Note: the PDK is modified. The flow below ran on IHP SG13G2 with a modified .lib file, in which the cells' delays, pin capacitances and power were randomly rescaled. The results are therefore not those of the original IHP SG13G2. The other PDK files (.lef, .gds, wire RC) are unchanged.

==> config.mk <==
export PLATFORM = ihp-sg13g2
export DESIGN_NAME = i2s_rx
export DESIGN_NICKNAME = d
export VERILOG_FILES = /design/src/rtl/eq_pkg.sv /design/src/rtl/sync_2ff.sv /design/src/rtl/i2s_rx.sv
export SDC_FILE = /design/constraint.sdc
export NUM_CORES = 1
export LEC_CHECK = 0
export BUFFER_PORTS_ARGS = -buffer_cell sg13g2_buf_1
export CAP_MARGIN = 20
export CORE_ASPECT_RATIO = 0.7
export CORE_MARGIN = 20
export CORE_UTILIZATION = 40
export CTS_CLUSTER_SIZE = 8
export DETAILED_ROUTE_END_ITERATION = 10
export LIB_FILES = /design/modified/sg13g2_stdcell_typ_1p20V_25C.lib
export PLACE_DENSITY = 0.57
export SLEW_MARGIN = 5
export SYNTH_ARGS = -nofsm -noshare
export SYNTH_HDL_FRONTEND = slang
export SYNTH_SLANG_ARGS = --single-unit
==> constraint.sdc <==
create_clock -name clk -period 5 [get_ports clk]
set_input_delay 0.75 -clock clk [delete_from_list [all_inputs] [get_ports clk]]
set_output_delay 0.75 -clock clk [all_outputs]
set_load 0.05 [all_outputs]
==> src/rtl/eq_pkg.sv <==
// Shared types and constants for the I2S receiver: sample type, FSM states, default slot length.
package eq_pkg;
   localparam int I2S_WD_OUT    = 24;
   localparam int I2S_SLOT_BITS = 32;

   typedef logic signed [I2S_WD_OUT-1:0] sample_t;

   typedef enum logic [1:0] {IDLE, SKIP, SHIFT, PAD} rx_state_t;
endpackage

==> src/rtl/sync_2ff.sv <==
// Two-flop synchronizer for a single asynchronous input bit into the clk domain.
module sync_2ff (
   input  logic clk,
   input  logic reset,
   input  logic i_d,
   output logic o_q
);
   logic r_meta;
   logic r_sync;

   always_ff @(posedge clk or posedge reset) begin
      if (reset) begin
         r_meta <= 1'b0;
         r_sync <= 1'b0;
      end else begin
         r_meta <= i_d;
         r_sync <= r_meta;
      end
   end

   assign o_q = r_sync;
endmodule

==> src/rtl/i2s_rx.sv <==
// I2S stereo receiver: oversamples BCLK in the clk domain and delivers left/right sample pairs.
// Optional error counter output err_count is built when I2S_RX_ERR_CNT_EN is defined.
//
// state | meaning
// IDLE  | waiting for the first lrck 1->0 boundary
// SKIP  | boundary bit seen, discarding the one-bit I2S delay
// SHIFT | capturing data bits MSB first
// PAD   | word complete, ignoring bits until the next boundary
module i2s_rx
   import eq_pkg::*;
#(
   parameter int WD_OUT    = 24,
   parameter int SLOT_BITS = I2S_SLOT_BITS
) (
   input  logic                     clk,
   input  logic                     reset,
   input  logic                     i2s_bclk,
   input  logic                     i2s_lrck,
   input  logic                     i2s_sdata,
   output logic signed [WD_OUT-1:0] left_out,
   output logic signed [WD_OUT-1:0] right_out,
   output logic                     sample_valid,
   output logic                     frame_err
`ifdef I2S_RX_ERR_CNT_EN
   ,
   output logic [7:0]               err_count
`endif
);
   localparam int CNT_W = $clog2(SLOT_BITS);

   logic w_bclk, w_lrck, w_sdata;
   sync_2ff u_sync_bclk  (.clk(clk), .reset(reset), .i_d(i2s_bclk),  .o_q(w_bclk));
   sync_2ff u_sync_lrck  (.clk(clk), .reset(reset), .i_d(i2s_lrck),  .o_q(w_lrck));
   sync_2ff u_sync_sdata (.clk(clk), .reset(reset), .i_d(i2s_sdata), .o_q(w_sdata));

   rx_state_t          r_state, w_state_nxt;
   logic               r_bclk_prev, r_lrck_prev, r_chan, r_left_ok, r_publish;
   logic [CNT_W-1:0]   r_cnt;
   logic [WD_OUT-2:0]  r_shift;
   logic [WD_OUT-1:0]  r_hold_l, r_hold_r;
   logic               w_rise, w_bound, w_start;
   logic               w_load, w_shift, w_done, w_err, w_new_slot;
   logic [WD_OUT-1:0]  w_word;

   assign w_rise  = w_bclk & ~r_bclk_prev;
   assign w_bound = w_rise & (w_lrck != r_lrck_prev);
   assign w_start = w_bound & r_lrck_prev & ~w_lrck;
   assign w_word  = {r_shift, w_sdata};

   always_ff @(posedge clk or posedge reset) begin
      if (reset) r_state <= IDLE;
      else       r_state <= w_state_nxt;
   end

   always_comb begin
      w_state_nxt = r_state;
      w_load      = 1'b0;
      w_shift     = 1'b0;
      w_done      = 1'b0;
      w_err       = 1'b0;
      w_new_slot  = 1'b0;
      if (w_rise) begin
         case (r_state)
            IDLE: if (w_start) begin
               w_state_nxt = SKIP;
               w_new_slot  = 1'b1;
            end
            // first bit after the delay bit is the MSB, so it is loaded on leaving SKIP
            SKIP: if (w_bound) begin
               w_err      = 1'b1;
               w_new_slot = 1'b1;
            end else begin
               w_load      = 1'b1;
               w_state_nxt = SHIFT;
            end
            SHIFT: if (w_bound) begin
               w_err       = 1'b1;
               w_new_slot  = 1'b1;
               w_state_nxt = SKIP;
            end else if (r_cnt == CNT_W'(WD_OUT-2)) begin
               w_done      = 1'b1;
               w_state_nxt = PAD;
            end else begin
               w_shift = 1'b1;
            end
            PAD: if (w_bound) begin
               w_state_nxt = SKIP;
               w_new_slot  = 1'b1;
            end
            default: w_state_nxt = IDLE;
         endcase
      end
   end

   always_ff @(posedge clk or posedge reset) begin
      if (reset) begin
         r_bclk_prev  <= 1'b0;
         r_lrck_prev  <= 1'b0;
         r_chan       <= 1'b0;
         r_left_ok    <= 1'b0;
         r_publish    <= 1'b0;
         r_cnt        <= '0;
         r_shift      <= '0;
         r_hold_l     <= '0;
         r_hold_r     <= '0;
         left_out     <= '0;
         right_out    <= '0;
         sample_valid <= 1'b0;
         frame_err    <= 1'b0;
      end else begin
         r_bclk_prev <= w_bclk;
         if (w_rise) r_lrck_prev <= w_lrck;
         if (w_new_slot) r_chan <= w_lrck;
         if (w_load) begin
            r_shift <= {{(WD_OUT-2){1'b0}}, w_sdata};
            r_cnt   <= '0;
         end
         if (w_shift) begin
            r_shift <= {r_shift[WD_OUT-3:0], w_sdata};
            r_cnt   <= r_cnt + 1'b1;
         end
         if (w_err) r_left_ok <= 1'b0;
         if (w_done) begin
            if (!r_chan) begin
               r_hold_l  <= w_word;
               r_left_ok <= 1'b1;
            end else begin
               if (r_left_ok) r_hold_r <= w_word;
               r_left_ok <= 1'b0;
            end
         end
         // right word without a good left partner is dropped
         r_publish    <= w_done & r_chan & r_left_ok;
         sample_valid <= r_publish;
         if (r_publish) begin
            left_out  <= r_hold_l;
            right_out <= r_hold_r;
         end
         frame_err <= w_err;
      end
   end

`ifdef I2S_RX_ERR_CNT_EN
   logic [7:0] r_err_cnt;
   always_ff @(posedge clk or posedge reset) begin
      if (reset)                            r_err_cnt <= '0;
      else if (frame_err && r_err_cnt != 8'hFF) r_err_cnt <= r_err_cnt + 8'd1;
   end
   assign err_count = r_err_cnt;
`endif
endmodule

==> ihp-sg13g2_excerpts/config.mk <==
# From ihp-sg13g2/config.mk (excerpt)
# A value set with ?= is a default, which the design's own settings replace.
export DONT_USE_CELLS += \
sg13g2_lgcp_1 \
sg13g2_sighold \
sg13g2_slgcp_1 \
sg13g2_dfrbp_2
export MIN_ROUTING_LAYER    ?= Metal2
export MAX_ROUTING_LAYER    ?= Metal5
==> ihp-sg13g2_excerpts/tech.lef <==
# From ihp-sg13g2/lef/sg13g2_tech.lef (excerpt)
LAYER Metal2
  TYPE ROUTING ;
  DIRECTION VERTICAL ;
  PITCH 0.48 ;
  WIDTH 0.20 ;
END Metal2
LAYER Metal3
  TYPE ROUTING ;
  DIRECTION HORIZONTAL ;
  PITCH 0.42 ;
  WIDTH 0.20 ;
END Metal3
LAYER Metal4
  TYPE ROUTING ;
  DIRECTION VERTICAL ;
  PITCH 0.48 ;
  WIDTH 0.20 ;
END Metal4
LAYER Metal5
  TYPE ROUTING ;
  DIRECTION HORIZONTAL ;
  PITCH 0.42 ;
  WIDTH 0.20 ;
END Metal5
# From ihp-sg13g2/lef/sg13g2_stdcell.lef (excerpt)
SITE CoreSite
  CLASS CORE ;
  SIZE 0.48 BY 3.78 ;
END CoreSite
==> ihp-sg13g2_excerpts/setRC.tcl <==
# From ihp-sg13g2/setRC.tcl (excerpt)
# kohm/um and pF/um, for estimates until the routed wires are extracted.
set_layer_rc -layer Metal2 -resistance 2.53519E-03 -capacitance 1.69121E-04
set_layer_rc -layer Metal3 -resistance 1.54329E-03 -capacitance 1.82832E-04
set_layer_rc -layer Metal4 -resistance 6.31424E-04 -capacitance 1.66454E-04
set_layer_rc -layer Metal5 -resistance 6.84051E-04 -capacitance 8.57431E-05
set_wire_rc -signal -resistance 2.07259E-03 -capacitance 1.73072E-04
set_wire_rc -clock -resistance 2.48603E-03 -capacitance 1.44812E-04
==> ihp-sg13g2_excerpts/modified/cells.lib <==
/* modified .lib (not the original values) */
/* Excerpt of the modified library that the flow read. Cells: for some kinds of gate, the type with
   the most total area after synthesis (run 1). Some cells of the worst setup path after synthesis
   (run 1) are included. Delay tables are given for some arcs of that path, cut to the rows and
   columns near its slews and loads. Of an arc's conditions, only those that set its delay on the
   path are kept. The other tables are samples, cut to their first index points. Everything else is
   left out. */
/* /design/modified/sg13g2_stdcell_typ_1p20V_25C.lib (modified) */
library (sg13g2_stdcell_typ_1p20V_25C) {
  delay_model : table_lookup;
  capacitive_load_unit (1,pf);
  leakage_power_unit : "1pW";
  time_unit : "1ns";
  voltage_unit : "1V";
  input_threshold_pct_fall : 50;
  input_threshold_pct_rise : 50;
  nom_voltage : 1.2;
  output_threshold_pct_fall : 50;
  output_threshold_pct_rise : 50;
  slew_lower_threshold_pct_fall : 20;
  slew_lower_threshold_pct_rise : 20;
  slew_upper_threshold_pct_fall : 80;
  slew_upper_threshold_pct_rise : 80;
  power_lut_template (POWER_7x7ds1) {
    variable_1 : input_transition_time;
    variable_2 : total_output_net_capacitance;
  }
  lu_table_template (TIMING_DELAY_7x7ds1) {
    variable_1 : input_net_transition;
    variable_2 : total_output_net_capacitance;
  }
  power_lut_template (passive_POWER_7x1ds1) {
    variable_1 : input_transition_time;
  }
  cell (sg13g2_a21o_1) {
    area : 12.7008;
    cell_leakage_power : 199.453;
    pin (X) {
      direction : "output";
      function : "((A1*A2)+B1)";
      timing () {
        related_pin : "A1";
        timing_sense : positive_unate;
        timing_type : combinational;
        cell_rise (TIMING_DELAY_7x7ds1) {
          index_1 ("0.0186, 0.0966, 0.174");
          index_2 ("0.001, 0.0234");
          values ( \
            "0.0977301, 0.183267", \
            "0.141138, 0.226825", \
            "0.171901, 0.258947" \
          );
        }
      }
      internal_power () {
        related_pin : "B1";
        rise_power (POWER_7x7ds1) {
          index_1 ("0.0186, 0.0966, 0.174");
          index_2 ("0.001, 0.0234, 0.039");
          values ( \
            "0.00386896, 0.00412656, 0.00412745", \
            "0.00364856, 0.00386719, 0.00395019", \
            "0.00365294, 0.00379854, 0.00380815" \
          );
        }
      }
    }
    pin (A1) {
      direction : "input";
      capacitance : 0.00293499;
    }
    pin (A2) {
      direction : "input";
      capacitance : 0.00303193;
    }
    pin (B1) {
      direction : "input";
      capacitance : 0.00284216;
    }
  }
  cell (sg13g2_and3_1) {
    area : 12.7008;
    cell_leakage_power : 167.195;
    pin (X) {
      direction : "output";
      function : "(A*B*C)";
      timing () {
        related_pin : "A";
        timing_sense : positive_unate;
        timing_type : combinational;
        cell_rise (TIMING_DELAY_7x7ds1) {
          index_1 ("0.0186, 0.0966, 0.174");
          index_2 ("0.001, 0.0234");
          values ( \
            "0.158225, 0.291294", \
            "0.214192, 0.34816", \
            "0.254934, 0.391604" \
          );
        }
      }
    }
    pin (A) {
      direction : "input";
      capacitance : 0.00278929;
    }
    pin (B) {
      direction : "input";
      capacitance : 0.00276585;
    }
    pin (C) {
      direction : "input";
      capacitance : 0.00277473;
    }
  }
  cell (sg13g2_buf_1) {
    area : 7.2576;
    cell_leakage_power : 92.6663;
    pin (X) {
      direction : "output";
      function : "A";
      timing () {
        related_pin : "A";
        timing_sense : positive_unate;
        timing_type : combinational;
        cell_rise (TIMING_DELAY_7x7ds1) {
          index_1 ("0.3294, 0.6408, 1.263");
          index_2 ("0.039, 0.0648, 0.108");
          values ( \
            "0.265881, 0.343221, 0.472855", \
            "0.315486, 0.392728, 0.521881", \
            "0.386859, 0.463484, 0.592812" \
          );
        }
        cell_fall (TIMING_DELAY_7x7ds1) {
          index_1 ("0.0186, 0.0966, 0.174");
          index_2 ("0.0234, 0.039");
          values ( \
            "0.116522, 0.154196", \
            "0.153507, 0.191252", \
            "0.176541, 0.214404" \
          );
        }
      }
    }
    pin (A) {
      direction : "input";
      capacitance : 0.00217285;
    }
  }
  cell (sg13g2_dfrbpq_1) {
    area : 48.9888;
    cell_leakage_power : 352.256;
    pin (Q) {
      direction : "output";
      function : "IQ";
      timing () {
        related_pin : "CLK";
        timing_sense : non_unate;
        timing_type : rising_edge;
        cell_rise (TIMING_DELAY_7x7ds1) {
          index_1 ("0.0186, 0.0966");
          index_2 ("0.001, 0.0234");
          values ( \
            "0.228216, 0.323472", \
            "0.283069, 0.379165" \
          );
        }
      }
    }
    pin (CLK) {
      direction : "input";
      capacitance : 0.00279738;
      internal_power () {
        rise_power (passive_POWER_7x1ds1) {
          index_1 ("0.0186, 0.0966");
          values ( \
            "0.00662808, 0.0063963" \
          );
        }
      }
    }
    pin (D) {
      direction : "input";
      capacitance : 0.00143382;
    }
    pin (RESET_B) {
      direction : "input";
      capacitance : 0.00513753;
    }
    ff (IQ,IQN) {
      clear : "RESET_B'";
      clocked_on : "CLK";
      next_state : "D";
    }
  }
  cell (sg13g2_inv_1) {
    area : 5.4432;
    cell_leakage_power : 73.7137;
    pin (Y) {
      direction : "output";
      function : "!(A)";
      timing () {
        related_pin : "A";
        timing_sense : negative_unate;
        timing_type : combinational;
        cell_rise (TIMING_DELAY_7x7ds1) {
          index_1 ("0.0186, 0.0966, 0.174");
          index_2 ("0.001, 0.0234");
          values ( \
            "0.024472, 0.101027", \
            "0.0474017, 0.151581", \
            "0.0588566, 0.191626" \
          );
        }
      }
    }
    pin (A) {
      direction : "input";
      capacitance : 0.00358431;
    }
  }
  cell (sg13g2_mux2_1) {
    area : 18.144;
    cell_leakage_power : 199.535;
    pin (X) {
      direction : "output";
      function : "(!S*A0)+(S*A1)";
      timing () {
        related_pin : "S";
        timing_sense : negative_unate;
        timing_type : combinational;
        when : "(A0 * !A1)";
        cell_fall (TIMING_DELAY_7x7ds1) {
          index_1 ("0.174, 0.3294, 0.6408");
          index_2 ("0.001, 0.0234, 0.039");
          values ( \
            "0.373003, 0.500165, 0.570413", \
            "0.431899, 0.559243, 0.629298", \
            "0.518045, 0.645434, 0.715673" \
          );
        }
      }
      internal_power () {
        related_pin : "S";
        rise_power (POWER_7x7ds1) {
          index_1 ("0.0186, 0.0966");
          index_2 ("0.001, 0.0234");
          values ( \
            "0.00726142, 0.0075659", \
            "0.00718834, 0.00747738" \
          );
        }
      }
    }
    pin (A0) {
      direction : "input";
      capacitance : 0.00300299;
    }
    pin (A1) {
      direction : "input";
      capacitance : 0.00311538;
    }
    pin (S) {
      direction : "input";
      capacitance : 0.00545433;
    }
  }
  cell (sg13g2_nand3_1) {
    area : 9.072;
    pin (Y) {
      direction : "output";
      function : "!(A*B*C)";
      timing () {
        related_pin : "C";
        timing_sense : negative_unate;
        timing_type : combinational;
        cell_fall (TIMING_DELAY_7x7ds1) {
          index_1 ("0.0966, 0.174");
          index_2 ("0.001, 0.0234");
          values ( \
            "0.148378, 0.400536", \
            "0.178801, 0.447828" \
          );
        }
      }
    }
    pin (A) {
      direction : "input";
      capacitance : 0.00351332;
    }
    pin (B) {
      direction : "input";
      capacitance : 0.00367158;
    }
    pin (C) {
      direction : "input";
      capacitance : 0.00363459;
    }
  }
  cell (sg13g2_nand3b_1) {
    area : 12.7008;
    cell_leakage_power : 117.036;
    pin (Y) {
      direction : "output";
      function : "!(!A_N*B*C)";
    }
    pin (A_N) {
      direction : "input";
      capacitance : 0.00271152;
    }
    pin (B) {
      direction : "input";
      capacitance : 0.00362717;
    }
    pin (C) {
      direction : "input";
      capacitance : 0.0036476;
    }
  }
  cell (sg13g2_nor2b_1) {
    area : 9.072;
    cell_leakage_power : 160.217;
    pin (Y) {
      direction : "output";
      function : "!(A+!B_N)";
      timing () {
        related_pin : "B_N";
        timing_sense : positive_unate;
        timing_type : combinational;
        cell_rise (TIMING_DELAY_7x7ds1) {
          index_1 ("0.0966, 0.174, 0.3294");
          index_2 ("0.001, 0.0234, 0.039");
          values ( \
            "0.176066, 0.395765, 0.546184", \
            "0.212072, 0.432072, 0.582436", \
            "0.263292, 0.484622, 0.635336" \
          );
        }
      }
    }
    pin (A) {
      direction : "input";
      capacitance : 0.00347894;
    }
    pin (B_N) {
      direction : "input";
      capacitance : 0.00269646;
    }
  }
  cell (sg13g2_o21ai_1) {
    area : 9.072;
    cell_leakage_power : 98.7792;
    pin (Y) {
      direction : "output";
      function : "!((A1+A2)*B1)";
      timing () {
        related_pin : "A1";
        timing_sense : negative_unate;
        timing_type : combinational;
        cell_rise (TIMING_DELAY_7x7ds1) {
          index_1 ("0.0186, 0.0966");
          index_2 ("0.001, 0.0234, 0.039");
          values ( \
            "0.10561, 0.353331, 0.522955", \
            "0.15065, 0.404531, 0.574602" \
          );
        }
      }
    }
    pin (A1) {
      direction : "input";
      capacitance : 0.00404586;
    }
    pin (A2) {
      direction : "input";
      capacitance : 0.00400872;
    }
    pin (B1) {
      direction : "input";
      capacitance : 0.00385156;
    }
  }
  cell (sg13g2_or3_1) {
    area : 12.7008;
    cell_leakage_power : 151.185;
    pin (X) {
      direction : "output";
      function : "(A+B+C)";
      timing () {
        related_pin : "A";
        timing_sense : positive_unate;
        timing_type : combinational;
        cell_rise (TIMING_DELAY_7x7ds1) {
          index_1 ("0.0186, 0.0966, 0.174");
          index_2 ("0.001, 0.0234");
          values ( \
            "0.0658475, 0.134841", \
            "0.107551, 0.176947", \
            "0.135904, 0.206413" \
          );
        }
      }
    }
    pin (A) {
      direction : "input";
      capacitance : 0.00259423;
    }
    pin (B) {
      direction : "input";
      capacitance : 0.00252763;
    }
    pin (C) {
      direction : "input";
      capacitance : 0.00240308;
    }
  }
  cell (sg13g2_xor2_1) {
    area : 14.5152;
    cell_leakage_power : 138.613;
    pin (X) {
      direction : "output";
      function : "(A^B)";
      timing () {
        related_pin : "A";
        timing_sense : non_unate;
        timing_type : combinational;
        cell_rise (TIMING_DELAY_7x7ds1) {
          index_1 ("0.0186, 0.0966, 0.174");
          index_2 ("0.001, 0.0234");
          values ( \
            "0.0728205, 0.236427", \
            "0.108301, 0.277471", \
            "0.130014, 0.312021" \
          );
        }
      }
    }
    pin (A) {
      direction : "input";
      capacitance : 0.00620489;
    }
    pin (B) {
      direction : "input";
      capacitance : 0.00554646;
    }
  }
}
Results with the modified .lib:
; ---- Cells and area after synthesis (run 1), for the excerpt's cell types
[synth_cells_by_type]
columns = cell, count, total_area_um2
row1 = dfrbpq_1, 139, 6809.4
row2 = mux2_1, 99, 1796.3
row3 = a21o_1, 27, 342.9
row4 = and3_1, 24, 304.8
row5 = buf_1, 19, 137.9
row6 = nand3b_1, 4, 50.8
row7 = xor2_1, 3, 43.5
row8 = nor2b_1, 4, 36.3
row9 = inv_1, 5, 27.2
row10 = nand3_1, 3, 27.2
row11 = o21ai_1, 3, 27.2
row12 = or3_1, 1, 12.7
row13 = other types (13), 31, 317.4
row14 = all cells, 362, 9933.8

; ---- Worst setup path after synthesis (run 1), arc by arc
; OpenSTA, ideal clock, no wires.
[synth_path_start]
path_kind = register to register
launch_clk_at_ns = 0.0000
[synth_path_arcs]
columns = cell, arc, edges, input_slew_ns, fanout, load_cap_pF, arc_delay_ns
row1 = dfrbpq_1, CLK to Q, rise to rise, 0.0000, 6, 0.0214, 0.3016
row2 = nor2b_1, B_N to Y, rise to rise, 0.1392, 2, 0.0066, 0.2510
row3 = nand3_1, C to Y, rise to fall, 0.1342, 1, 0.0021, 0.1765
row4 = buf_1, A to X, fall to fall, 0.1137, 8, 0.0259, 0.1647
row5 = nor3_2, B to Y, fall to rise, 0.0951, 7, 0.0319, 0.3841
row6 = buf_1, A to X, rise to rise, 0.3916, 10, 0.0550, 0.3239
row7 = mux2_1, S to X, rise to fall, 0.2514, 1, 0.0014, 0.4049
[synth_path_end]
arrival_ns = 2.0065
required_ns = 4.8062
slack_ns = 2.7997

Results with the modified .lib:
==> results of run 1 <==
cell families after synthesis:
| group | count (synthesis) | share of synthesized area |
|---|---|---|
| xor gates and xnor gates | 4 | 0.00584 |
| buffers and inverters | 28 | 0.0214 |
| muxes | 99 | 0.181 |
| AOI/OAI and AO/OA | 35 | 0.0427 |
| and+or+nand+nor | 57 | 0.0637 |
| DFF | 139 | 0.685 |
cell type report:
cell class	instances	area (sq um)
fill	1270	12100
multi-input combinational	195	2910
clock buffer	60	1600
inverter	5	27.2
sequential	139	6810
timing repair buffer	100	726
stage by stage:
stage | total power (uW) | worst slack (ns) | utilization | std cells
2_1_floorplan | 984 | 0.883 | - | 362
3_5_place_dp | 994 | 1.91 | 0.433 | 439
4_1_cts | 2070 | 1.90 | 0.499 | 499
5_1_grt | 2130 | 1.65 | 0.499 | 499
3_3_place_gp | 993 | 2.03 | 0.433 | 439
6_report | 2050 | 1.93 | 0.499 | 499
per-layer routing:
metal | GRT usage | routed length, um
Metal4 | 0 | 48
Metal5 | 0 | 0
Metal2 | 0.118 | 7510
Metal3 | 0.0939 | 7000
state kept, by name, indices dropped and copies added (netlist names):
name                 flops
r_hold_r                24
r_chan                   1
r_hold_l                24
u_sync_lrck.o_q          1
r_shift                 23
u_sync_bclk.r_meta       1
r_lrck_prev              1
r_state                  2
r_bclk_prev              1
sample_valid             1
r_left_ok                1
r_cnt                    5
frame_err                1
r_publish                1
u_sync_sdata.r_meta      1
right_out               24
left_out                24
u_sync_lrck.r_meta       1
u_sync_bclk.o_q          1
u_sync_sdata.o_q         1
path summary, 6_finish.rpt:
path	slack, ns	to	cells after the start
max in group asynchronous	3.03	r_hold_l[5]$_DFFE_PP0P_	7
min in group asynchronous	0.73	right_out[16]$_DFFE_PP0P_	2
max	1.93	r_hold_l[13]$_DFFE_PP0P_	6
min	0.28	u_sync_lrck.o_q$_DFF_PP0_	0
max reg2reg	1.93	r_hold_l[13]$_DFFE_PP0P_	6
min reg2reg	0.28	u_sync_lrck.o_q$_DFF_PP0_	0
worst register-to-register path, delay by kind of cell, from the launching register on:
| family | cells | stage delay [ns] |
|---|---|---|
| muxes | 1 | 0.41 |
| buffers and inverters | 2 | 0.52 |
| DFF | 1 | 0.34 |
| and+or+nand+nor | 3 | 1.62 |
report_power, final:
group	switching (uW)	internal, uW
Sequential	13.4	920
Clock	383	683
Combinational	37.6	14.6
synth_stat cells (all sizes together):
cell	number	area share
xor2	3	0.0044
xnor2	1	0.0015
a21oi	2	0.0018
o21ai	3	0.0027
nand2b	4	0.0037
nand2	4	0.0029
or2	1	0.00091
nand3	3	0.0027
or3	1	0.0013
nand4	4	0.0044
nor2	2	0.0015
inv	5	0.0027
a21o	27	0.035
dfrbpq	139	0.69
nor2b	4	0.0037
mux2	99	0.18
a22oi	2	0.0022
buf	23	0.019
and3	24	0.031
a221oi	1	0.0015
nor3	6	0.0069
nand3b	4	0.0051
==> results.sh, run 1 <==
export IMPL_status="complete, but fails checks"
export IMPL_violations="max-fanout violations"
export IMPL_grt_pass1_vias=3391
export IMPL_worstMarginPinSlew_ns=0.703
export IMPL_worstSetupStartpointType="flop"
export IMPL_nNetsFinal=495
export IMPL_fmax_ghz=0.326
export IMPL_hold_violations=0
export IMPL_netlist_area_sq_um=9930
export IMPL_fanout_violations=1
export IMPL_numCtsBuffers=49
export IMPL_post_route_min_period_ns=3.07
export IMPL_path_delay_family="simple AND/OR/NAND/NOR gates"
export IMPL_path_buf_inv=2
export IMPL_p_per_area_nw_per_um2=170
export IMPL_slowest_stage="nor3_2"
export IMPL_max_stage_delay_ns=0.79
export IMPL_synth_distinct_cells=25
export IMPL_first_pass_iters=4
export IMPL_clkSlewWorstSetupHoldPaths_ns=0.03
export IMPL_max_slew_margin=0.720
export IMPL_ir_drop_mv=1.90
export IMPL_cts_resized=0
export IMPL_seq_area_frac_synth=0.685
export IMPL_place_congestion=0.473
export IMPL_drcViolationCount=0
export IMPL_grtUsageTotal=0.0524
export IMPL_area_delta_synth_final_pct=21.6
export IMPL_crit_chain="nor2b_1, nand3_1, nor3_2, buf_1, buf_1, mux2_1"
export IMPL_ios=55
export IMPL_tritoncts="built"
export IMPL_wl_um=14600
export IMPL_crit_path_end_kind="flop"
export IMPL_clk_latency_ns=0.40
export IMPL_grt_max_degree=17
export IMPL_n_tap_cell=0
export IMPL_p_leak_uw=0.999
export IMPL_clockBufferDepth=3
export IMPL_worstSetupPathType="reg -> reg"
export IMPL_design_area_sq_um=12100
export IMPL_vias=3063
export IMPL_crit_arrival_ns=3.28
export IMPL_hold_path_class="reg -> reg"
export IMPL_drv_slew=0
export IMPL_fin_crit_sh=0.614
export IMPL_cts_hold_buf=0
export IMPL_worstReg2RegStart="r_cnt[2]$_DFFE_PP0P_"
export IMPL_die_h_um=172
export IMPL_cts_max_level=5
export IMPL_finalSetupTns_ns=0
export IMPL_num_rows=34
export IMPL_start_util=0.411
export IMPL_syn_avg_cell_area_sq_um=27.4
export IMPL_io_buffers=54
export IMPL_final_common_cell="dfrbpq_1"
export IMPL_crit_start="r_cnt[2]$_DFFE_PP0P_"
export IMPL_grt_pass1_wl_um=23100
export IMPL_via_per_inst=6.14
export IMPL_holdWs_ns=0.283
export IMPL_final_cell_mix="139 x dfrbpq_1, 100 x buf_1, 99 x mux2_1"
export IMPL_die_w_um=228
export IMPL_worstPathRequired_ns=5.21
export IMPL_min_delay_start="u_sync_lrck.r_meta$_DFF_PP0_"
export IMPL_setup_viol=0
export IMPL_drive_above_1_share=0.124
export IMPL_place_area_sq_um=10500
export IMPL_fin_skew_ns=0.0109
export IMPL_critPathMostFrequentCell="buf_1"
export IMPL_fp_coreArea_sq_um=24200
export IMPL_cap_violations=0
export IMPL_cts_setup_buffers=0
export IMPL_syn_num_nets=367
export IMPL_synth_warnings=1
export IMPL_dieArea_sq_um=39200
export IMPL_postRouteAntennaNets=0
export IMPL_grt_overflow_total=0
export IMPL_hpwl_um=10300
export IMPL_drt_iter0_markers=101
export IMPL_antennaDiodeCount=0
export IMPL_cts_root_buf="buf_8"
export IMPL_antenna_found_initial=0
export IMPL_clock_sinks=139
export IMPL_rsz0062_at_grt="no"
export IMPL_synth_cells=362
export IMPL_synth_seq_cells=139
export IMPL_crit_path_max_fanout=8
export IMPL_avgRoutedWirePerCell_um=29.2
No activity file was read; power rests on OpenSTA's default activity.
==> inputs of run 2 (changes only) <==
==> constraint.sdc (replaced) <==
create_clock -name clk -period 3.2 [get_ports clk]
set_input_delay 0.48 -clock clk [delete_from_list [all_inputs] [get_ports clk]]
set_output_delay 0.48 -clock clk [all_outputs]
set_load 0.05 [all_outputs]
Results with the modified .lib:
==> run 2 against run 1 <==
Effect of this change:
- the flow still finishes with violations (max-fanout violations)
- flip-flop and latch count stayed put
- die area stayed put
- clock skew is 0.0029 ns lower
- power is 56% higher
- sequential power is 56% higher
- global-route usage is 0.072 points higher
- first-iteration DRC count is 33% lower
- final area is 0.48% higher
- combinational power is 60% higher
- worst setup slack worse by 1.2 ns
- highest routed layer unchanged
==> results.sh, run 2 (synthesis gave the netlist of run 1 again) <==
export IMPL_final_fill_count=1268
export IMPL_grtUsagemetal2=0.122
export IMPL_grt_pass1_vias=3552
export IMPL_worstMarginPinSlew_ns=0.576
export IMPL_fmax_ghz=0.399
export IMPL_nNetsFinal=500
export IMPL_crit_path_max_fanout=8
export IMPL_tritoncts="built"
export IMPL_dieArea_sq_um=39200
export IMPL_grt_pass1_wl_um=23800
export IMPL_worstPathRequired_ns=3.40
export IMPL_grt_overflow_total=0
export IMPL_vias=3084
export IMPL_cts_resized=0
export IMPL_clk_latency_ns=0.39
export IMPL_rsz0062_at_grt="no"
export IMPL_ios=55
export IMPL_crit_arrival_ns=2.71
export IMPL_hold_path_class="in -> reg"
export IMPL_grt_max_degree=17
export IMPL_drive_above_1_share=0.131
export IMPL_max_slew_margin=0.770
export IMPL_hold_violations=0
export IMPL_final_common_cell="dfrbpq_1"
export IMPL_num_rows=34
export IMPL_hpwl_um=10400
export IMPL_io_buffers=54
export IMPL_status="complete, but fails checks"
export IMPL_fin_skew_ns=0.00799
export IMPL_antennaDiodeCount=0
export IMPL_clockBufferDepth=3
export IMPL_final_util=0.502
export IMPL_grt_use_metal4=0
export IMPL_p_leak_uw=0.994
export IMPL_avgRoutedWirePerCell_um=29.1
export IMPL_metal3_usage=0.0938
export IMPL_drv_slew=0
export IMPL_grt_busiest_layer="Metal2"
export IMPL_fp_coreArea_sq_um=24200
export IMPL_post_route_min_period_ns=2.51
export IMPL_worstSetupStartpointType="flop"
export IMPL_ir_drop_mv=10.4
export IMPL_fanout_violations=1
export IMPL_grtUsageTotal=0.0531
export IMPL_metal3_wirelength_um=7090
export IMPL_die_w_um=228
export IMPL_fin_crit_sh=0.784
export IMPL_cts_hold_buf=0
export IMPL_drt_iter0_markers=68
export IMPL_wl_um=14700
export IMPL_via_per_inst=6.12
export IMPL_cts_max_level=5
export IMPL_metal4_length_um=110
export IMPL_clock_sinks=139
export IMPL_postRouteAntennaNets=0
export IMPL_cap_violations=0
export IMPL_violations="max-fanout violations"
export IMPL_wl_metal2_um=7460
export IMPL_finalSetupTns_ns=0
export IMPL_cts_setup_buffers=0
export IMPL_numCtsBuffers=49
export IMPL_start_util=0.411
export IMPL_place_congestion=0.470
export IMPL_cts_root_buf="buf_8"
export IMPL_setup_viol=0
export IMPL_p_per_area_nw_per_um2=264
export IMPL_first_pass_iters=4
export IMPL_clkSlewWorstSetupHoldPaths_ns=0.03
export IMPL_antenna_found_initial=0
export IMPL_area_delta_synth_final_pct=22.2
export IMPL_n_tap_cell=0
export IMPL_r2r_setup_slack_ns=0.69
export IMPL_die_h_um=172
export IMPL_drcViolationCount=0
export IMPL_final_cell_mix="139 x dfrbpq_1, 102 x buf_1, 99 x mux2_1"
export IMPL_crit_path_end_kind="flop"
export IMPL_worstSetupPathType="reg -> reg"
==> run 2: per-stage QoR <==
step | power, uW | instances | hold slack, ns | worst slack [ns] | instance area (sq um)
3_3_place_gp | 1550 | 444 | 0.274 | 0.724 | 10500
6_report | 3210 | 504 | 0.188 | 0.691 | 12100
4_1_cts | 3240 | 504 | 0.171 | 0.676 | 12100
5_1_grt | 3330 | 504 | 0.159 | 0.506 | 12100
3_5_place_dp | 1560 | 444 | 0.276 | 0.690 | 10500
2_1_floorplan | 1530 | 362 | 0.271 | 0.848 | 9940
==> run 2: worst paths after layout <==
kind	startpoint	to	depth (start not counted)
max in group asynchronous	reset	left_out[6]$_DFFE_PP0P_	5
max	r_cnt[2]$_DFFE_PP0P_	r_hold_r[16]$_DFFE_PP0P_	6
min	i2s_lrck	u_sync_lrck.r_meta$_DFF_PP0_	1
min in group asynchronous	reset	right_out[20]$_DFFE_PP0P_	2
min reg2reg	u_sync_bclk.r_meta$_DFF_PP0_	u_sync_bclk.o_q$_DFF_PP0_	0
max reg2reg	r_cnt[2]$_DFFE_PP0P_	r_hold_r[16]$_DFFE_PP0P_	6
==> run 2: layout make-up <==
type,count,area (sq um),area share
multi-input combinational,195,2910,0.240
sequential,139,6810,0.561
clock buffer,60,1600,0.132
timing repair buffer,105,782,0.0644
inverter,5,29.0,0.00239
==> run 2: power breakdown <==
part           switching [uW]  total (uW)  internal (uW)
sequential               22.6        1460           1440
clock                     596        1660           1070
combinational            60.6        83.9           23.2
total                     680        3210           2530
==> run 2: metal layers <==
metal | part of all wire | vias up
Metal1 | - | 1686
Metal2 | 0.51 | 1385
Metal3 | 0.48 | 13
Metal4 | 0.0075 | 0
Metal5 | 0 | -
==> run 2: critical path: stages (launching register included) <==
cell	delay, ns
dfrbpq_1	0.34
nor2b_1	0.28
and3_1	0.45
nand4_1	0.36
buf_1	0.29
buf_1	0.25
mux2_1	0.34
==> inputs of run 3 (changes only) <==
--- a/config.mk
+++ b/config.mk
@@ -5,6 +5,7 @@
 export SDC_FILE = /design/constraint.sdc
 export NUM_CORES = 1
 export LEC_CHECK = 0
+export ABC_AREA = 1
 export BUFFER_PORTS_ARGS = -buffer_cell sg13g2_buf_1
 export CAP_MARGIN = 20
 export CORE_ASPECT_RATIO = 0.7
@@ -13,7 +14,7 @@
 export CTS_CLUSTER_SIZE = 8
 export DETAILED_ROUTE_END_ITERATION = 10
 export LIB_FILES = /design/modified/sg13g2_stdcell_typ_1p20V_25C.lib
-export PLACE_DENSITY = 0.57
+export PLACE_DENSITY = 0.59
 export SLEW_MARGIN = 5
 export SYNTH_ARGS = -nofsm -noshare
 export SYNTH_HDL_FRONTEND = slang
==> constraint.sdc (replaced) <==
create_clock -name clk -period 2.3 [get_ports clk]
set_input_delay 0.345 -clock clk [delete_from_list [all_inputs] [get_ports clk]]
set_output_delay 0.345 -clock clk [all_outputs]
set_load 0.05 [all_outputs]
Results with the modified .lib:
==> run 3 against run 2 <==
Effect of this change:
- the run still ends with max-fanout violations unresolved
- worst setup slack got worse by 0.31 ns
- critical path depth increased by 1
- flip-flop and latch count unchanged
- critical path type unchanged
- critical endpoint is now r_hold_l[7]$_DFFE_PP0P_
- largest cell class unchanged
==> results.sh, run 3 <==
export IMPL_max_stage_delay_ns=0.32
export IMPL_fin_skew_ns=0.00693
export IMPL_cts_max_level=5
export IMPL_synth_simple_area_share=0.0453
export IMPL_setup_viol=0
export IMPL_grtUsageTotal=0.0576
export IMPL_worstReg2RegStart="r_lrck_prev$_DFFE_PP0P_"
export IMPL_violations="max-fanout violations"
export IMPL_worstPathRequired_ns=2.50
export IMPL_hold_path_class="in -> reg"
export IMPL_drt_iter0_markers=151
export IMPL_p_switching_uw=1040
export IMPL_hpwl_um=12300
export IMPL_ir_drop_mv=4.77
export IMPL_synth_most_common_cell="dfrbpq_1"
export IMPL_seq_area_frac_synth=0.657
export IMPL_clk_latency_ns=0.39
export IMPL_syn_avg_cell_area_sq_um=21.6
export IMPL_cts_hold_buf=0
export IMPL_synth_comb_area_leader="compound AO/OA/AOI/OAI gates"
export IMPL_fanout_violations=1
export IMPL_tritoncts="built"
export IMPL_p_per_area_nw_per_um2=367
export IMPL_first_pass_iters=4
export IMPL_synth_seq_cells=139
export IMPL_netlist_area_sq_um=10400
export IMPL_crit_arrival_ns=2.12
export IMPL_place_congestion=0.485
export IMPL_rsz0062_at_grt="no"
export IMPL_cap_violations=0
export IMPL_antenna_found_initial=0
export IMPL_stdcell_count=626
export IMPL_crit_chain="xor2_1, or3_1, nor2_2, buf_2, buf_1, a21oi_1, a21oi_2"
export IMPL_crit_path_max_fanout=7
export IMPL_path_buf_inv=2
export IMPL_p_leak_uw=1.01
export IMPL_worstMarginPinSlew_ns=0.421
export IMPL_status="complete, but fails checks"
export IMPL_switching_share=0.228
export IMPL_clockBufferDepth=3
export IMPL_final_common_cell="dfrbpq_1"
export IMPL_internal_power_uw=3530
export IMPL_numCtsBuffers=49
export IMPL_dieArea_sq_um=40600
export IMPL_synth_distinct_cells=25
export IMPL_ys_top_cells_by_area="dfrbpq_1 66%, a21oi_1 9.2%, mux2_1 8.4%"
export IMPL_slowest_stage="dfrbpq_1"
export IMPL_clock_sinks=139
export IMPL_avgRoutedWirePerCell_um=27.3
export IMPL_synth_xor_area_frac=0.00560
export IMPL_cts_setup_buffers=0
export IMPL_ys_top_cells_by_count="139 x dfrbpq_1, 105 x a21oi_1, 69 x inv_1"
export IMPL_post_place_cells=566
export IMPL_grt_max_degree=17
export IMPL_grtUsagemetal2=0.138
export IMPL_crit_start="r_lrck_prev$_DFFE_PP0P_"
export IMPL_max_slew_margin=0.832
export IMPL_wl_um=17100
export IMPL_drcViolationCount=0
export IMPL_synth_cells=480
export IMPL_p_total_uw=4580
export IMPL_die_h_um=175
export IMPL_clkSlewWorstSetupHoldPaths_ns=0.03
export IMPL_die_w_um=232
export IMPL_grt_overflow_total=0
export IMPL_fmax_ghz=0.521
export IMPL_crit_path_end_kind="flop"
export IMPL_grt_pass1_vias=4073
export IMPL_num_rows=34
export IMPL_worstSetupStartpointType="flop"
export IMPL_fp_coreArea_sq_um=24700
export IMPL_synth_top_cell_area_share=0.657
export IMPL_synth_mux_area_frac=0.0840
export IMPL_final_cell_mix="139 x dfrbpq_1, 105 x a21oi_1, 102 x buf_1"
export IMPL_drive_above_1_share=0.176
export IMPL_path_delay_family="simple AND/OR/NAND/NOR gates"
export IMPL_n_tap_cell=0
export IMPL_ios=55
export IMPL_nNetsFinal=622
export IMPL_final_fill_count=1326
export IMPL_comb_power_share=0.045
export IMPL_fin_crit_sh=0.835
export IMPL_cts_resized=0
export IMPL_post_route_min_period_ns=1.92
export IMPL_metal3_usage=0.0970
export IMPL_postRouteAntennaNets=0
export IMPL_grt_pass1_wl_um=27400
export IMPL_start_util=0.420
export IMPL_grt_use_metal4=0
export IMPL_synth_warnings=1
export IMPL_area_delta_synth_final_pct=20.3
export IMPL_sequentialPowerShare=0.446
export IMPL_grt_busiest_layer="Metal2"
export IMPL_synth_compound_area_frac=0.136
export IMPL_via_per_inst=5.87
export IMPL_yosysTopAreaCell="dfrbpq_1"
export IMPL_syn_num_nets=485
export IMPL_drv_slew=0
export IMPL_vias=3677
export IMPL_cts_root_buf="buf_8"
export IMPL_clockPowerShare=0.509
export IMPL_worstSetupPathType="reg -> reg"
export IMPL_antennaDiodeCount=0
export IMPL_finalSetupTns_ns=0
export IMPL_hold_violations=0
export IMPL_min_delay_start="i2s_bclk"
export IMPL_synth_ff_type="dfrbpq_1"
export IMPL_io_buffers=54
## run 3: cell types whose count changed in the layout (fill, tap and decap cells not counted), moves of 4 or more
cell      delta
a21o_1      -26
a21oi_1    +103
a21oi_2     +30
inv_1       +64
nor3_1       -4
nand2_1      +6
buf_2        +5
nor2_1      +27
nand3b_1     -4
mux2_1      -51
and3_1      -24
## run 3: worst reg2reg max path, stage delays in order (launching register included)
cell	delay, ns
dfrbpq_1	0.32
xor2_1	0.21
or3_1	0.26
nor2_2	0.30
buf_2	0.22
buf_1	0.19
a21oi_1	0.14
a21oi_2	0.09
## run 3: metal layers
metal	part of all wire	vias to the layer above	wire length [um]
Metal1	-	1984	-
Metal4	0.0091	0	156
Metal2	0.52	1656	8920
Metal5	0	-	0
Metal3	0.47	37	8030
## run 3: logic make-up (layout without fill, tap and decap cells)
logic type,after synthesis,after routing
simple gates,55,55
mux,48,48
xor+xnor,4,4
buf+inv,97,243
flops,139,139
compound gates,137,137
## run 3: path summary, 6_finish.rpt
kind,endpoint,slack (ns),cells after the start
min in group asynchronous,r_shift[10]$_DFFE_PP0P_,0.42,3
worst min register to register,u_sync_sdata.o_q$_DFF_PP0_,0.28,0
worst max-delay path,r_hold_l[7]$_DFFE_PP0P_,0.38,7
max in group asynchronous,r_shift[3]$_DFFE_PP0P_,1.26,5
worst min-delay path,u_sync_bclk.r_meta$_DFF_PP0_,0.06,1
worst max register to register,r_hold_l[7]$_DFFE_PP0P_,0.38,7
## run 3: stage by stage
step           utilization  cell area (sq um)  setup WS [ns]  hold slack [ns]
2_1_floorplan            -              10400         0.0828            0.271
3_3_place_gp         0.440              10900          0.470            0.274
3_5_place_dp         0.440              10900          0.395            0.272
4_1_cts              0.505              12500          0.372           0.0369
5_1_grt              0.505              12500          0.222           0.0260
6_report             0.505              12500          0.379           0.0557
## run 3: area by class of cell
class                      count  area [sq um]  share of cell area
timing repair buffer         112           856              0.0687
inverter                      71           392              0.0314
clock buffer                  60          1600               0.129
sequential                   139          6810               0.546
multi-input combinational    244          2810               0.225
## run 3: power by group through the flow
| stage | Combinational [uW] | Sequential, uW | Clock [uW] |
|---|---|---|---|
| final | 207 | 2040 | 2330 |
| after global routing | 235 | 2040 | 2470 |
| after CTS | 210 | 2040 | 2360 |
| after detailed placement | 209 | 2060 | 0 |
| after global placement | 204 | 2060 | 0 |
| after floorplan | 146 | 2060 | 0 |
